==> src/rtl/sram_march_bist.sv <==
// March BIST initiator for one SRAM port: up W(P), up R(P)W(~P),
// down R(~P)W(P), up R(P), with a one-stage read-compare pipeline.
module sram_march_bist #(
  parameter int ADDR_WIDTH = 14,
  parameter int DATA_WIDTH = 32,
  parameter int CNT_WIDTH  = 16
) (
  input  logic                    clk,
  input  logic                    rst_n,
  input  logic                    start,
  input  logic                    abort,
  input  logic [ADDR_WIDTH-1:0]   base_addr,
  input  logic [ADDR_WIDTH-1:0]   last_addr,
  input  logic [DATA_WIDTH-1:0]   pattern,
  output logic                    busy,
  output logic                    done,
  output logic                    fail,
  output logic [CNT_WIDTH-1:0]    err_count,
  output logic [ADDR_WIDTH-1:0]   fail_addr,
  output logic [DATA_WIDTH-1:0]   fail_data,
  output logic [ADDR_WIDTH-1:0]   mem_address,
  output logic [DATA_WIDTH-1:0]   mem_data_in,
  output logic                    mem_enable,
  output logic                    mem_write,
  output logic [DATA_WIDTH/8-1:0] mem_byte_en,
  input  logic [DATA_WIDTH-1:0]   mem_data_out
);

  localparam int BW = DATA_WIDTH / 8;

  typedef enum logic [3:0] {
    IDLE, M0_W, M1_R, M1_W, M2_R, M2_W, M3_R, DRAIN, FINISH
  } state_t;

  state_t                state_q, state_d;
  logic [ADDR_WIDTH-1:0] addr_q, addr_d;
  logic [ADDR_WIDTH-1:0] base_q, base_d;
  logic [ADDR_WIDTH-1:0] last_q, last_d;
  logic [DATA_WIDTH-1:0] pat_q, pat_d;
  logic [DATA_WIDTH-1:0] din_q, din_d;
  logic                  en_q, en_d;
  logic                  we_q, we_d;
  logic [BW-1:0]         be_q, be_d;
  logic                  busy_q, busy_d;
  logic                  done_q, done_d;
  logic                  fail_q, fail_d;
  logic [CNT_WIDTH-1:0]  err_q, err_d;
  logic [ADDR_WIDTH-1:0] faddr_q, faddr_d;
  logic [DATA_WIDTH-1:0] fdata_q, fdata_d;
  logic                  chk_q, chk_d;
  logic [DATA_WIDTH-1:0] cexp_q, cexp_d;
  logic [ADDR_WIDTH-1:0] caddr_q, caddr_d;

  always_ff @(posedge clk or negedge rst_n) begin
    if (!rst_n) begin
      state_q <= IDLE;
      addr_q  <= '0;
      base_q  <= '0;
      last_q  <= '0;
      pat_q   <= '0;
      din_q   <= '0;
      en_q    <= 1'b1;
      we_q    <= 1'b1;
      be_q    <= '1;
      busy_q  <= 1'b0;
      done_q  <= 1'b0;
      fail_q  <= 1'b0;
      err_q   <= '0;
      faddr_q <= '0;
      fdata_q <= '0;
      chk_q   <= 1'b0;
      cexp_q  <= '0;
      caddr_q <= '0;
    end else begin
      state_q <= state_d;
      addr_q  <= addr_d;
      base_q  <= base_d;
      last_q  <= last_d;
      pat_q   <= pat_d;
      din_q   <= din_d;
      en_q    <= en_d;
      we_q    <= we_d;
      be_q    <= be_d;
      busy_q  <= busy_d;
      done_q  <= done_d;
      fail_q  <= fail_d;
      err_q   <= err_d;
      faddr_q <= faddr_d;
      fdata_q <= fdata_d;
      chk_q   <= chk_d;
      cexp_q  <= cexp_d;
      caddr_q <= caddr_d;
    end
  end

  always_comb begin
    state_d = state_q;
    addr_d  = addr_q;
    base_d  = base_q;
    last_d  = last_q;
    pat_d   = pat_q;
    busy_d  = busy_q;
    done_d  = done_q;
    fail_d  = fail_q;
    err_d   = err_q;
    faddr_d = faddr_q;
    fdata_d = fdata_q;
    chk_d   = 1'b0;
    cexp_d  = cexp_q;
    caddr_d = caddr_q;
    en_d    = 1'b1;
    we_d    = 1'b1;
    be_d    = '1;
    din_d   = '0;

    // data for the read presented last cycle arrives now
    if (chk_q && (mem_data_out != cexp_q)) begin
      if (err_q != '1) err_d = err_q + CNT_WIDTH'(1);
      if (!fail_q) begin
        fail_d  = 1'b1;
        faddr_d = caddr_q;
        fdata_d = mem_data_out;
      end
    end

    unique case (state_q)
      M1_R, M3_R: begin
        chk_d   = 1'b1;
        cexp_d  = pat_q;
        caddr_d = addr_q;
      end
      M2_R: begin
        chk_d   = 1'b1;
        cexp_d  = ~pat_q;
        caddr_d = addr_q;
      end
      default: ;
    endcase

    unique case (state_q)
      IDLE: begin
        if (start) begin
          base_d  = base_addr;
          last_d  = last_addr;
          pat_d   = pattern;
          done_d  = 1'b0;
          fail_d  = 1'b0;
          err_d   = '0;
          faddr_d = '0;
          fdata_d = '0;
          if (last_addr < base_addr) begin
            state_d = FINISH;
            done_d  = 1'b1;
            fail_d  = 1'b1;
          end else begin
            state_d = M0_W;
            addr_d  = base_addr;
            busy_d  = 1'b1;
          end
        end
      end
      M0_W: begin
        if (addr_q == last_q) begin
          state_d = M1_R;
          addr_d  = base_q;
        end else begin
          addr_d  = addr_q + ADDR_WIDTH'(1);
        end
      end
      M1_R: state_d = M1_W;
      M1_W: begin
        if (addr_q == last_q) begin
          state_d = M2_R;
        end else begin
          state_d = M1_R;
          addr_d  = addr_q + ADDR_WIDTH'(1);
        end
      end
      M2_R: state_d = M2_W;
      M2_W: begin
        if (addr_q == base_q) begin
          state_d = M3_R;
        end else begin
          state_d = M2_R;
          addr_d  = addr_q - ADDR_WIDTH'(1);
        end
      end
      M3_R: begin
        if (addr_q == last_q) begin
          state_d = DRAIN;
        end else begin
          addr_d  = addr_q + ADDR_WIDTH'(1);
        end
      end
      DRAIN: begin
        state_d = FINISH;
        busy_d  = 1'b0;
        done_d  = 1'b1;
      end
      FINISH:  state_d = IDLE;
      default: state_d = IDLE;
    endcase

    if (abort && busy_q) begin
      state_d = IDLE;
      busy_d  = 1'b0;
      done_d  = 1'b0;
      chk_d   = 1'b0;
    end

    // mem port is driven from the state being entered
    unique case (state_d)
      M0_W, M2_W: begin
        en_d  = 1'b0;
        we_d  = 1'b0;
        be_d  = '0;
        din_d = pat_d;
      end
      M1_W: begin
        en_d  = 1'b0;
        we_d  = 1'b0;
        be_d  = '0;
        din_d = ~pat_d;
      end
      M1_R, M2_R, M3_R: en_d = 1'b0;
      default: ;
    endcase
  end

  assign busy        = busy_q;
  assign done        = done_q;
  assign fail        = fail_q;
  assign err_count   = err_q;
  assign fail_addr   = faddr_q;
  assign fail_data   = fdata_q;
  assign mem_address = addr_q;
  assign mem_data_in = din_q;
  assign mem_enable  = en_q;
  assign mem_write   = we_q;
  assign mem_byte_en = be_q;

endmodule
==> config.mk <==
export PLATFORM = asap7
export DESIGN_NAME = sram_march_bist
export DESIGN_NICKNAME = d
export VERILOG_FILES = /design/src/rtl/sram_march_bist.sv
export SDC_FILE = /design/constraint.sdc
export NUM_CORES = 1
export LEC_CHECK = 0
export BUFFER_PORTS_ARGS = -buffer_cell BUFx2_ASAP7_75t_R
export CAP_MARGIN = 25
export CORE_MARGIN = 1.2
export CORE_UTILIZATION = 60
export CORNER = TC
export CTS_CLUSTER_DIAMETER = 40
export DETAILED_ROUTE_END_ITERATION = 6
export GPL_ROUTABILITY_DRIVEN = 1
export PLACE_DENSITY = 0.85
export SETUP_SLACK_MARGIN = 15.0
export SLEW_MARGIN = 20
export SYNTH_ARGS = -nofsm -noshare
export SYNTH_HDL_FRONTEND = slang
export SYNTH_SLANG_ARGS = --single-unit
==> constraint.sdc <==
# times in ps, capacitances in fF
create_clock -name clk -period 825 [get_ports clk]
set_input_delay 82.5 -clock clk [delete_from_list [all_inputs] [get_ports clk]]
set_output_delay 82.5 -clock clk [all_outputs]
set_load 1 [all_outputs]
==> results of run 1 <==
## area by class of cell
type	count	area [um2]	area share
Sequential cell	224	84.91	0.4066
Multi-Input combinational cell	700	76.18	0.3648
Timing Repair Buffer	232	18.52	0.08867
Tie cell	224	9.798	0.04692
Inverter	188	8.238	0.03945
Clock buffer	42	6.955	0.03330
Tap cell	124	3.616	0.01731
Clock inverter	8	0.6124	0.002932
## Yosys cell counts (15+ instances only)
cell / instances
AND2x2_ASAP7_75t_R: 48
OA21x2_ASAP7_75t_R: 87
BUFx2_ASAP7_75t_R: 69
NOR2x1_ASAP7_75t_R: 37
AOI22x1_ASAP7_75t_R: 40
NAND2x1_ASAP7_75t_R: 94
XOR2x2_ASAP7_75t_R: 44
AO21x1_ASAP7_75t_R: 75
XNOR2x2_ASAP7_75t_R: 23
AOI21x1_ASAP7_75t_R: 19
OR3x1_ASAP7_75t_R: 46
INVx1_ASAP7_75t_R: 187
DFFASRHQNx1_ASAP7_75t_R: 224
AND4x1_ASAP7_75t_R: 15
AND3x1_ASAP7_75t_R: 17
OA211x2_ASAP7_75t_R: 60
## kinds of logic after synthesis
family / after synthesis / share of synthesized area
AO/OA/AOI/OAI: 341 / 0.2222
flip-flops: 224 / 0.4840
buffers and inverters: 268 / 0.08145
XOR/XNOR: 67 / 0.06125
other: 1 / 0.0002493
AND/OR/NAND/NOR: 292 / 0.1508
## per-layer routing
metal / vias up / track usage / wire length (um)
M7: - / 0 / 0
M6: 0 / 0 / 0
M5: 0 / 0.03193 / 168
M4: 159 / 0.02709 / 521
M3: 1036 / 0.2327 / 1834
M2: 6908 / 0.2918 / 1297
M1: 4563 / - / -
## layout by cell type (no fill, tap or decap), drive strengths merged, types with 3 or more instances in the layout
master | netlist | layout
AOI21 | 19 | 19
OR2 | 11 | 11
XNOR2 | 23 | 23
AOI22 | 40 | 40
AO221 | 8 | 8
OAI22 | 9 | 9
OR3 | 46 | 46
OAI21 | 10 | 10
AOI211 | 3 | 3
OA21 | 87 | 87
AO32 | 3 | 3
OA211 | 60 | 60
AND4 | 15 | 15
TIEHI | 1 | 224
NOR2 | 37 | 37
XOR2 | 44 | 44
OR4 | 13 | 13
AO21 | 81 | 81
OA22 | 6 | 6
AND5 | 5 | 5
NAND2 | 94 | 94
BUF | 80 | 274
AO22 | 7 | 7
DFFASRHQN | 224 | 224
OA222 | 4 | 4
AND3 | 17 | 17
AND2 | 48 | 48
INV | 188 | 196
## sequential cells by signal, indices dropped and copies added (netlist names), 4 cells and up
register and count:
base_q 14, caddr_q 14, cexp_q 32, err_count 16, fail_addr 14, fail_data 32
last_q 14, mem_address 14, mem_data_in 32, pat_q 32, state_q 4
## timing repair
action,in CTS,in global routing
hold endpoints to repair,12,10
endpoints found under the setup margin,0,0
hold buffers,1,6
resized for setup,0,0
setup buffers,0,0
## power by group
| group | internal [mW] | switching, mW | leakage [nW] |
|---|---|---|---|
| Sequential | 0.428 | 0.114 | 37.5 |
| Combinational | 0.300 | 0.258 | 102 |
| Clock | 0.165 | 0.121 | 10.2 |
| Total | 0.892 | 0.493 | 150 |
## path summary, 6_finish.rpt
check                      cells past startpoint          start               to
hold / removal                                 2    pattern[18]        pat_q[18]
setup reg to reg                               8     state_q[0]  mem_data_in[26]
hold reg to reg                                1  err_count[11]    err_count[11]
setup / recovery                               8     state_q[0]  mem_data_in[26]
min in group asynchronous                      4          rst_n        last_q[2]
max in group asynchronous                      6          rst_n    fail_data[24]
==> out/results.txt, run 1 <==
The CTS sink count is 224. Tightest slew margin relative to the limit: 0.1978. The async set-or-reset flop fraction in the synthesized netlist is 1.000, and the total clock buffers created by CTS is 27.

The run finished with clean final reports. The share of final-layout standard cells stronger than drive strength 1 was 0.3548; the post-route total power was 1.386 mW. The root buffer cell chosen for the clock tree is BUFx4_ASAP7_75t_R.

Kind of capture point of the worst setup path: a flop. Dividing the synthesized area by the synthesized cell count gives 0.1470 um2. On the critical path, the stage with the largest delay is an instance of OR4x1_ASAP7_75t_R. The global placer's final weighted congestion is 0.6075. The first global-routing pass estimated 5975 um of wire.

In the routed layout, each cell is associated on average with a via count of 7.271. The analysis attributes to cell leakage a power of 149.8 nW. The setup path with the least slack is of type reg -> reg. The worst slack after detailed placement came out at 256.2 ps. For the critical path arrival, the log shows 616 ps.

The logs give 0.1184 for the total track usage and 0 for the number of maximum-capacitance constraint violations. Dividing the detail-routed wire length by the instance count gives 2.193 um. The logs give 1193 for the number of cells produced by synthesis and 1693 for the post-layout net count. Synthesis instantiated 38 different standard cells from the library. The die boundary height is 19.50 um, and the buffer depth of the longest clock path is 3. The effective utilization at floorplan is 0.6161, and the maximum number of pins on one net before global-route repair is 129. In this run the standard cell core region covers 284.7 um2. Derived from the worst setup path, the maximum achievable clock frequency is 1860 MHz. The worst-margin pin slew works out to 256.7 ps. Walking the worst path, the cells encountered are INVx1, OR4x1, OA211x2, AO21x1, NOR2x1, BUFx6f, BUFx6f, AO21x1. Worst clock skew: 9.536 ps.

The final route contains 12666 vias. The number of placed instances with taps included came out at 1680. The die covers 380.2 um2. Summed over all layers, the global routing overflow is 0. Broken down by cell family, the worst path's largest delay share belongs to simple AND/OR/NAND/NOR gates.

The worst setup path is launched from a flop. The worst register-to-register path has a setup slack of 287 ps. For this run, the number of standard cells in the final layout without fillers is 1742.

Counting the fill cells in the layout gives 1483. The share of synthesized area occupied by flip-flops and latches is 0.4840. Port buffering added 212 buffers. TritonCTS built the clock tree. Summing every instance area after synthesis gives 175.4 um2. The number of global-route vias before repair came out at 11469. The repair_antennas step left the layout with diodes totalling 0. After legalization and detailed placement, the total HPWL measured 2748 um. In the post-route analysis, the smallest setup slack over all paths is 287.5 ps. For the first-pass detailed-route iteration total, the log shows 4. The delay of the slowest cell on the worst path came out at 124 ps. The tools report the sum of negative setup slack as 0 ps. Instance area after placement: 199.1 um2. In this run the power density over the cells is 6635 nW/um2.

The logs give 1 for the maximum level of the CTS H-tree and 102 ps for the insertion delay to the later sink of the worst-skew pair. The worst hold-check slack is 6.388 ps, and the final count of pins violating max slew is 0. The class of the tightest hold or removal check was in -> reg. The post-route core utilization is 0.7334. At the worst endpoint, the required time is 903 ps. The final critical path time including I/O delays and setup is 537.5 ps. The detailed router finished its first iteration with 508 violations. Summed over all layers, the routed wires come to 3821 um.

For the peak supply drop, the log shows 0.002382 V. The maximum fanout along the worst path came out at 33. Measured along the x axis, the die boundary spans 19.50 um.

The count of nets left with antenna violations once routing finished came out at 0. Sorting the synthesized cells by area gives the leading types as DFFASRHQNx1_ASAP7_75t_R, OA21x2_ASAP7_75t_R, NAND2x1_ASAP7_75t_R. Prevailing post-synth register cell: DFFASRHQNx1_ASAP7_75t_R.

Register bit count reported by yosys: 224. Clock-pin slew was measured on the worst setup and hold paths at 17 ps. For this run, design rule violations remaining after detail routing come to 0. Setup violations remaining at the end of the flow were counted as 0. The cell taking the most area after synthesis is DFFASRHQNx1_ASAP7_75t_R.

The area growth from synthesis to layout is 19.04%. With fillers left out, the area of the finished cells amounts to 208.8 um2. The area share of the leading cell type in the synthesized netlist is 0.4840, and the number of warning messages in the yosys log is 1. The number of hold violations in the final report is 0, and the share of the clock period used by the worst path after layout is 0.6515. After floorplanning, the core was divided into 62 placement rows. Setup repair after global routing left no endpoint under its margin.

Buffer and inverter count on the worst path: 3. For this design the top-level I/O count stands at 213.
No activity file was read; power rests on OpenSTA's default activity.
==> run 2, diff against run 1 <==
--- a/config.mk
+++ b/config.mk
@@ -8,12 +8,12 @@
 export BUFFER_PORTS_ARGS = -buffer_cell BUFx2_ASAP7_75t_R
 export CAP_MARGIN = 25
 export CORE_MARGIN = 1.2
-export CORE_UTILIZATION = 60
+export CORE_UTILIZATION = 58
 export CORNER = TC
 export CTS_CLUSTER_DIAMETER = 40
 export DETAILED_ROUTE_END_ITERATION = 6
 export GPL_ROUTABILITY_DRIVEN = 1
-export PLACE_DENSITY = 0.85
+export PLACE_DENSITY = 0.82
 export SETUP_SLACK_MARGIN = 15.0
 export SLEW_MARGIN = 20
 export SYNTH_ARGS = -nofsm -noshare
==> constraint.sdc (replaced) <==
# times in ps, capacitances in fF
create_clock -name clk -period 530 [get_ports clk]
set_input_delay 53 -clock clk [delete_from_list [all_inputs] [get_ports clk]]
set_output_delay 53 -clock clk [all_outputs]
set_load 1 [all_outputs]
==> run 2 against run 1 <==
Net effect: power up 57%; critical endpoint is now mem_data_in[27]; clock power up 52%; sequential power up 56%; global-route usage up 0.82 points; largest power group unchanged; clock skew down 1.1 ps; sequential share of layout area down 2.0 points; core utilization up 1.2 points; non-clock buffer count up 160; die area up 3.0%.
==> out/results.txt, run 2 (same netlist as run 1, synthesis figures left out) <==
Data on the critical path is required at its endpoint by 608 ps. Walking the worst path, the cells encountered are AND3x1, AND2x2, NAND2x1, BUFx10, BUFx24, OA21x2, INVx1, AND2x2, AO21x1. Adding up every negative setup slack in the final design gives 0 ps. 213 I/O pins were placed. After the first detailed-routing iteration, the DRC count stood at 508. Entering global routing, the biggest net connects 129 pins. The total of hold buffers inserted after clock tree synthesis was 159; the setup fix buffers added after clock tree synthesis was 0. For the pin with the worst max-slew slack, the measured transition is 200.2 ps. The tools report the number of placed instances with taps included as 1687.

The total track usage was 0.1267. The number of global-route vias before repair is 12286. Counting I/O delays and the setup requirement, the final critical path takes 502.2 ps.

For this run, the detailed router's first-pass iteration total came to 6. The library cells used most frequently in the layout, excluding fill and tap cells, are BUFx2_ASAP7_75t_R, DFFASRHQNx1_ASAP7_75t_R, TIEHIx1_ASAP7_75t_R, INVx1_ASAP7_75t_R, NAND2x1_ASAP7_75t_R. The power density over cell area is 9885 nW/um2. Total half-perimeter wirelength after legalization and detailed placement: 2768 um.

The die is 19.79 um tall. For the final count of pins violating max slew, the log shows 0. The setup path with the least slack is of type reg -> reg. The residual DRC count was 0. The tool flagged a number of max-cap violations equal to 0. For the number of antenna cells inserted, the log shows 0. The first global-routing pass estimated 6471 um of wire.

The instance area after placement was 199.8 um2. The congestion estimate from routability-driven global placement came to 0.6053. Along the worst path, the maximum fanout reaches 92. The routed layout has 13688 vias. After detailed routing, the number of vias per cell comes to 7.197.

Setup violations remaining at the end of the flow were counted as 0. For this run the aggregate overflow at the end of global routing stands at 0. IR analysis of the VDD net gives a maximum drop of 0.004282 V.

Row generation in the floorplan step produced 63 rows. For the final database, setup skew stands at 8.424 ps. Fill cells in the final layout number 1329.

The number of hold violations in the final report is 0. The most common cell after layout, fill and taps aside is BUFx2_ASAP7_75t_R. The final instance area was 219.7 um2; the post-layout net count was 1852.

The slowest stage of the critical path is the DFFASRHQNx1_ASAP7_75t_R cell. The share of final-layout standard cells stronger than drive strength 1 came out at 0.4122. The longest clock path from root to sink contains 3 buffers. The category of the worst setup path launch point is a flop. Share of the clock period used by the worst path after layout: 0.9476.

The count of buffers inserted at the top-level ports was 212. The cell sitting at the root of the clock tree is a BUFx4_ASAP7_75t_R. The detailed-route wire length per cell was 2.223 um. Post-route core utilization: 0.7451. The finished layout holds 1902 standard cells, fillers aside. Setup repair after global routing left no endpoint under its margin. The tools report the maximum clock frequency as 1991 MHz. Dominant cell type by count on the critical path: AND2x2_ASAP7_75t_R. The tools report the critical path arrival as 580 ps. The logs give 26 for the total clock buffers created by CTS and 391.7 um2 for the overall die area.

TritonCTS built the clock tree. The remaining antenna violation count came out at 0. The worst hold-check slack came out at 4.561 ps.

The run finished with clean final reports. The tightest slew margin relative to the limit is 0.3745. The die is 19.79 um wide. The class of the tightest hold or removal check was in -> reg. CTS sink count: 224.

The delay of the slowest cell on the worst path works out to 90 ps. Kind of capture point of the worst setup path: a flop. Maximum level of the CTS H-tree: 1.

Clock-pin slew was measured on the worst setup and hold paths at 17 ps. The run gives 159.6 nW as the leakage power summed over all cells. For the worst-skew pair, the clock arrives at the later sink with an insertion delay of 101 ps.

For the post-detailed-routing wire length, the log shows 4229 um. The area growth from synthesis to layout is 25.24%, and the placeable core area is 294.9 um2. Effective utilization at floorplan: 0.5950.
-- run 2: cell count changes in the layout (fill, tap and decap cells not counted), sizes merged --
cell | previous run | this run
BUF | 274 | 438
INV | 196 | 190
-- run 2: critical path, delay by kind of cell (launching register included) --
kind            cells  cell delay (ps)
simple gates        4              156
buf+inv             3               92
flops               1               90
compound gates      2               73
-- run 2: metal layers --
metal	global-route usage	wire length [um]	part of all wire	vias to the layer above
M3	0.2496	2043	0.48	1217
M2	0.3125	1395	0.33	7432
M1	-	-	-	4880
M6	0	0	0	0
M7	0	0	0	-
M4	0.03275	628	0.15	159
M5	0.02913	162	0.038	0
-- run 2: power breakdown --
group | switching, mW | internal (mW) | leakage [nW] | total [mW]
Sequential | 0.180 | 0.666 | 37.5 | 0.845
Combinational | 0.414 | 0.478 | 112 | 0.891
Clock | 0.180 | 0.255 | 9.75 | 0.435
Total | 0.773 | 1.40 | 160 | 2.17
-- run 2: metrics by stage --
step | power (mW) | setup slack [ps]
finish | 2.172 | 27.76
global route | 2.237 | 47.94
CTS | 2.151 | 92.90
detailed placement | 1.701 | 97.65
global placement | 1.688 | 105.7
floorplan | 1.555 | 120.2
-- run 2: area by class of cell --
cell class,count,area (um2),share of cell area
Tie cell,224,9.798,0.04459
Multi-Input combinational cell,700,76.18,0.3467
Tap cell,126,3.674,0.01672
Clock buffer,46,7.159,0.03258
Inverter,188,8.238,0.03749
Clock inverter,2,0.1458,0.0006636
Timing Repair Buffer,392,29.60,0.1347
Sequential cell,224,84.91,0.3865
-- run 2: path summary, 6_finish.rpt --
| path | from | slack [ps] | endpoint | cells past startpoint |
|---|---|---|---|---|
| max | state_q[2] | 28 | mem_data_in[27] | 9 |
| min | mem_data_out[17] | 5 | fail_data[17] | 3 |
| max reg2reg | state_q[2] | 28 | mem_data_in[27] | 9 |
| min reg2reg | err_count[11] | 61 | err_count[11] | 1 |
| max in group asynchronous | rst_n | 437 | err_count[4] | 5 |
| min in group asynchronous | rst_n | 16 | mem_enable | 5 |
==> run 3, diff against run 2 <==
--- a/config.mk
+++ b/config.mk
@@ -13,7 +13,8 @@
 export CTS_CLUSTER_DIAMETER = 40
 export DETAILED_ROUTE_END_ITERATION = 6
 export GPL_ROUTABILITY_DRIVEN = 1
-export PLACE_DENSITY = 0.82
+export PLACE_DENSITY = 0.87
+export RECOVER_POWER = 50
 export SETUP_SLACK_MARGIN = 15.0
 export SLEW_MARGIN = 20
 export SYNTH_ARGS = -nofsm -noshare
==> run 3 against run 2 <==
Net effect: the run now ends with max-slew violations unresolved; highest routed layer is now M6; clock power is 4.6% lower; critical path type unchanged; via count increased by 1.9%; global-route usage about the same.
==> out/results.txt, run 3 (same netlist as run 1, synthesis figures left out) <==
The run finished, with violations left. The final reports fail on max-slew violations. The number of vias in the routed layout came out at 13943.

The logs give 213 for the I/O pin count and 129 for the maximum number of pins on one net before global-route repair. The final layout contains routed wiring with a total length of 4281 um. The power density over cell area came out at 9834 nW/um2. Using the TritonRoute via totals, the vias-per-cell ratio works out to 7.323. The CTS sink count was 224; the buffer and inverter count on the worst path was 2. Slowest cell on the critical path: DFFASRHQNx1_ASAP7_75t_R. The tools report the critical path arrival as 563 ps. The number of global-route vias before repair is 12289, and the count of buffers inserted at the top-level ports is 212. Clock latency on the worst-skew pair, taken at its later pin, is 100 ps. The tool flagged a number of max-cap violations equal to 0. The horizontal extent of the die was 19.79 um; the number of DRC markers in iteration 0 was 579. Maximum fanout along the worst path: 128. Summed over all cells, the static leakage comes to 157.9 nW. The maximum clock frequency is 2126 MHz. For the global placer's final weighted congestion, the log shows 0.6332. The clock transition at the registers of the reported paths came out at 16 ps. First-pass detailed-route iteration total: 5. The tightest min-delay check is of the in -> reg type. TritonCTS built the clock tree. The area growth from synthesis to layout is 24.80%, and the worst-margin pin slew is 357.8 ps. The total clock buffers created by CTS is 27.

After the last flow step, the layout net total stands at 1858. The worst-case register-to-register setup slack is 60 ps, and the setup fix buffers added after clock tree synthesis is 0. Counting I/O delays and the setup requirement, the final critical path takes 470.4 ps. The tools report the peak supply drop as 0.004239 V. STA classifies the critical path endpoint as a flop. In this run the remaining antenna-violating nets after routing total 0. Setup repair after global routing left no endpoint under its margin. The tools report the overall die area as 391.7 um2. Leaving out fill and tap cells, the most frequent cell in the layout is BUFx2_ASAP7_75t_R. The placeable core area was 294.9 um2. The final count of pins violating max slew came out at 75. The share of the clock period used by the worst path after layout works out to 0.8876. After detailed routing, the average wire length per cell comes to 2.248 um. The layout has 1257 filler cells. The run gives 1 as the maximum level of the CTS H-tree. Summing internal, switching and leakage power gives 2.153 mW. The tools report the effective utilization at floorplan as 0.5950.

Traced cell by cell, the critical path runs through AND3x1, AND2x2, NAND2x1, BUFx6f, NAND2x1, OA21x2, INVx1, AND2x2, AO21x2. No sink is reached through more buffers than the 3 on the longest clock path. The residual DRC count is 0. The first-pass GRT wire length is 6501 um, and the total half-perimeter wirelength after legalization and detailed placement is 2836 um. The run gives 84.91 um2 as the register cell area after layout.

By startpoint and endpoint, the worst setup path is classified as reg -> reg. Root cell of the clock tree: BUFx4_ASAP7_75t_R. The number of antenna diodes in the final layout is 0.

After global routing the overflow that remains totals 0. The logs give 0.1272 for the total track usage and 76.18 um2 for the multi-input logic area. The share of final-layout standard cells stronger than drive strength 1 is 0.4128, and the count of endpoints failing setup in the final report is 0. On the worst path, the slowest cell contributes a delay of 89 ps. Data on the critical path is required at its endpoint by 623 ps. The die boundary height works out to 19.79 um. For the number of hold violations in the final report, the log shows 0. The run gives 0 ps as the sum of negative setup slack.

Across the routed clock network, the largest skew measured is 8.550 ps. The tightest slew margin relative to the limit is -0.1181, and the floorplan row count is 63. STA classifies the critical path startpoint as a flop. On the critical path the largest part of the delay comes from simple AND/OR/NAND/NOR gates.

Leaving out fill and tap cells, the most frequent cells in the layout are BUFx2_ASAP7_75t_R, DFFASRHQNx1_ASAP7_75t_R, TIEHIx1_ASAP7_75t_R, INVx1_ASAP7_75t_R, NAND2x1_ASAP7_75t_R.
run 3: cell types whose count changed in the layout (fill, tap and decap cells not counted):
cell                delta
BUFx10_ASAP7_75t_R     -2
BUFx2_ASAP7_75t_R      +6
BUFx24_ASAP7_75t_R     -2
BUFx3_ASAP7_75t_R      +1
BUFx6f_ASAP7_75t_R     -2
BUFx8_ASAP7_75t_R      +2
INVx3_ASAP7_75t_R      -1
run 3: path summary, 6_finish.rpt:
| path | endpoint | startpoint | depth (start not counted) |
|---|---|---|---|
| setup / recovery | mem_data_in[17] | state_q[2] | 9 |
| hold / removal | fail_data[3] | mem_data_out[3] | 3 |
| setup reg to reg | mem_data_in[17] | state_q[2] | 9 |
| hold reg to reg | err_count[11] | err_count[11] | 1 |
| max in group asynchronous | mem_data_in[27] | rst_n | 5 |
| min in group asynchronous | pat_q[23] | rst_n | 4 |
run 3: layer usage:
metal  routed length [um]  GRT usage  up-vias  share of wire
M4                    661    0.03155      200           0.15
M1                      -          -     4888              -
M5                    189    0.03184        2          0.044
M3                   2059     0.2548     1378           0.48
M2                   1369     0.3071     7475           0.32
M6                      1          0        0        0.00023
M7                      0          0        -              0
run 3: area by class of cell:
class                   instances  area share
clock buffers                  44     0.03117
clock inverters                 1   0.0003330
inverters                     188     0.03763
multi-input cells             700      0.3480
flip-flops and latches        224      0.3879
well taps                     126     0.01678
tie cells                     224     0.04475
repair buffers                397      0.1335
run 3: repair_timing:
action / CTS / global route
gates resized for setup: 0 / 0
endpoints found under the setup margin: 0 / 0
hold buffers: 157 / 14
hold endpoints to repair: 208 / 14
run 3: worst reg2reg max path, stage delays in order, from the launching register on:
cell                     delay [ps]
DFFASRHQNx1_ASAP7_75t_R          89
AND3x1_ASAP7_75t_R               55
AND2x2_ASAP7_75t_R               59
NAND2x1_ASAP7_75t_R              30
BUFx6f_ASAP7_75t_R               56
NAND2x1_ASAP7_75t_R              88
OA21x2_ASAP7_75t_R               32
INVx1_ASAP7_75t_R                10
AND2x2_ASAP7_75t_R               20
AO21x2_ASAP7_75t_R               25
run 3: power breakdown:
| part | internal [mW] | switching [mW] |
|---|---|---|
| Clock | 0.242 | 0.173 |
| Sequential | 0.667 | 0.177 |
| Combinational | 0.472 | 0.422 |
| Total | 1.38 | 0.772 |
run 3: metrics by stage:
stage / hold WS (ps) / setup slack, ps / util / std cells / instance area, um2
3_3_place_gp: 61.96 / 100.0 / 0.6776 / 1688 / 199.8
2_1_floorplan: 26.33 / 120.2 / - / 1416 / 185.2
3_5_place_dp: 62.09 / 94.37 / 0.6776 / 1688 / 199.8
4_1_cts: 0.4567 / 88.85 / 0.7398 / 1890 / 218.1
6_report: 6.705 / 59.57 / 0.7425 / 1904 / 218.9
5_1_grt: 0.5556 / 52.45 / 0.7425 / 1904 / 218.9
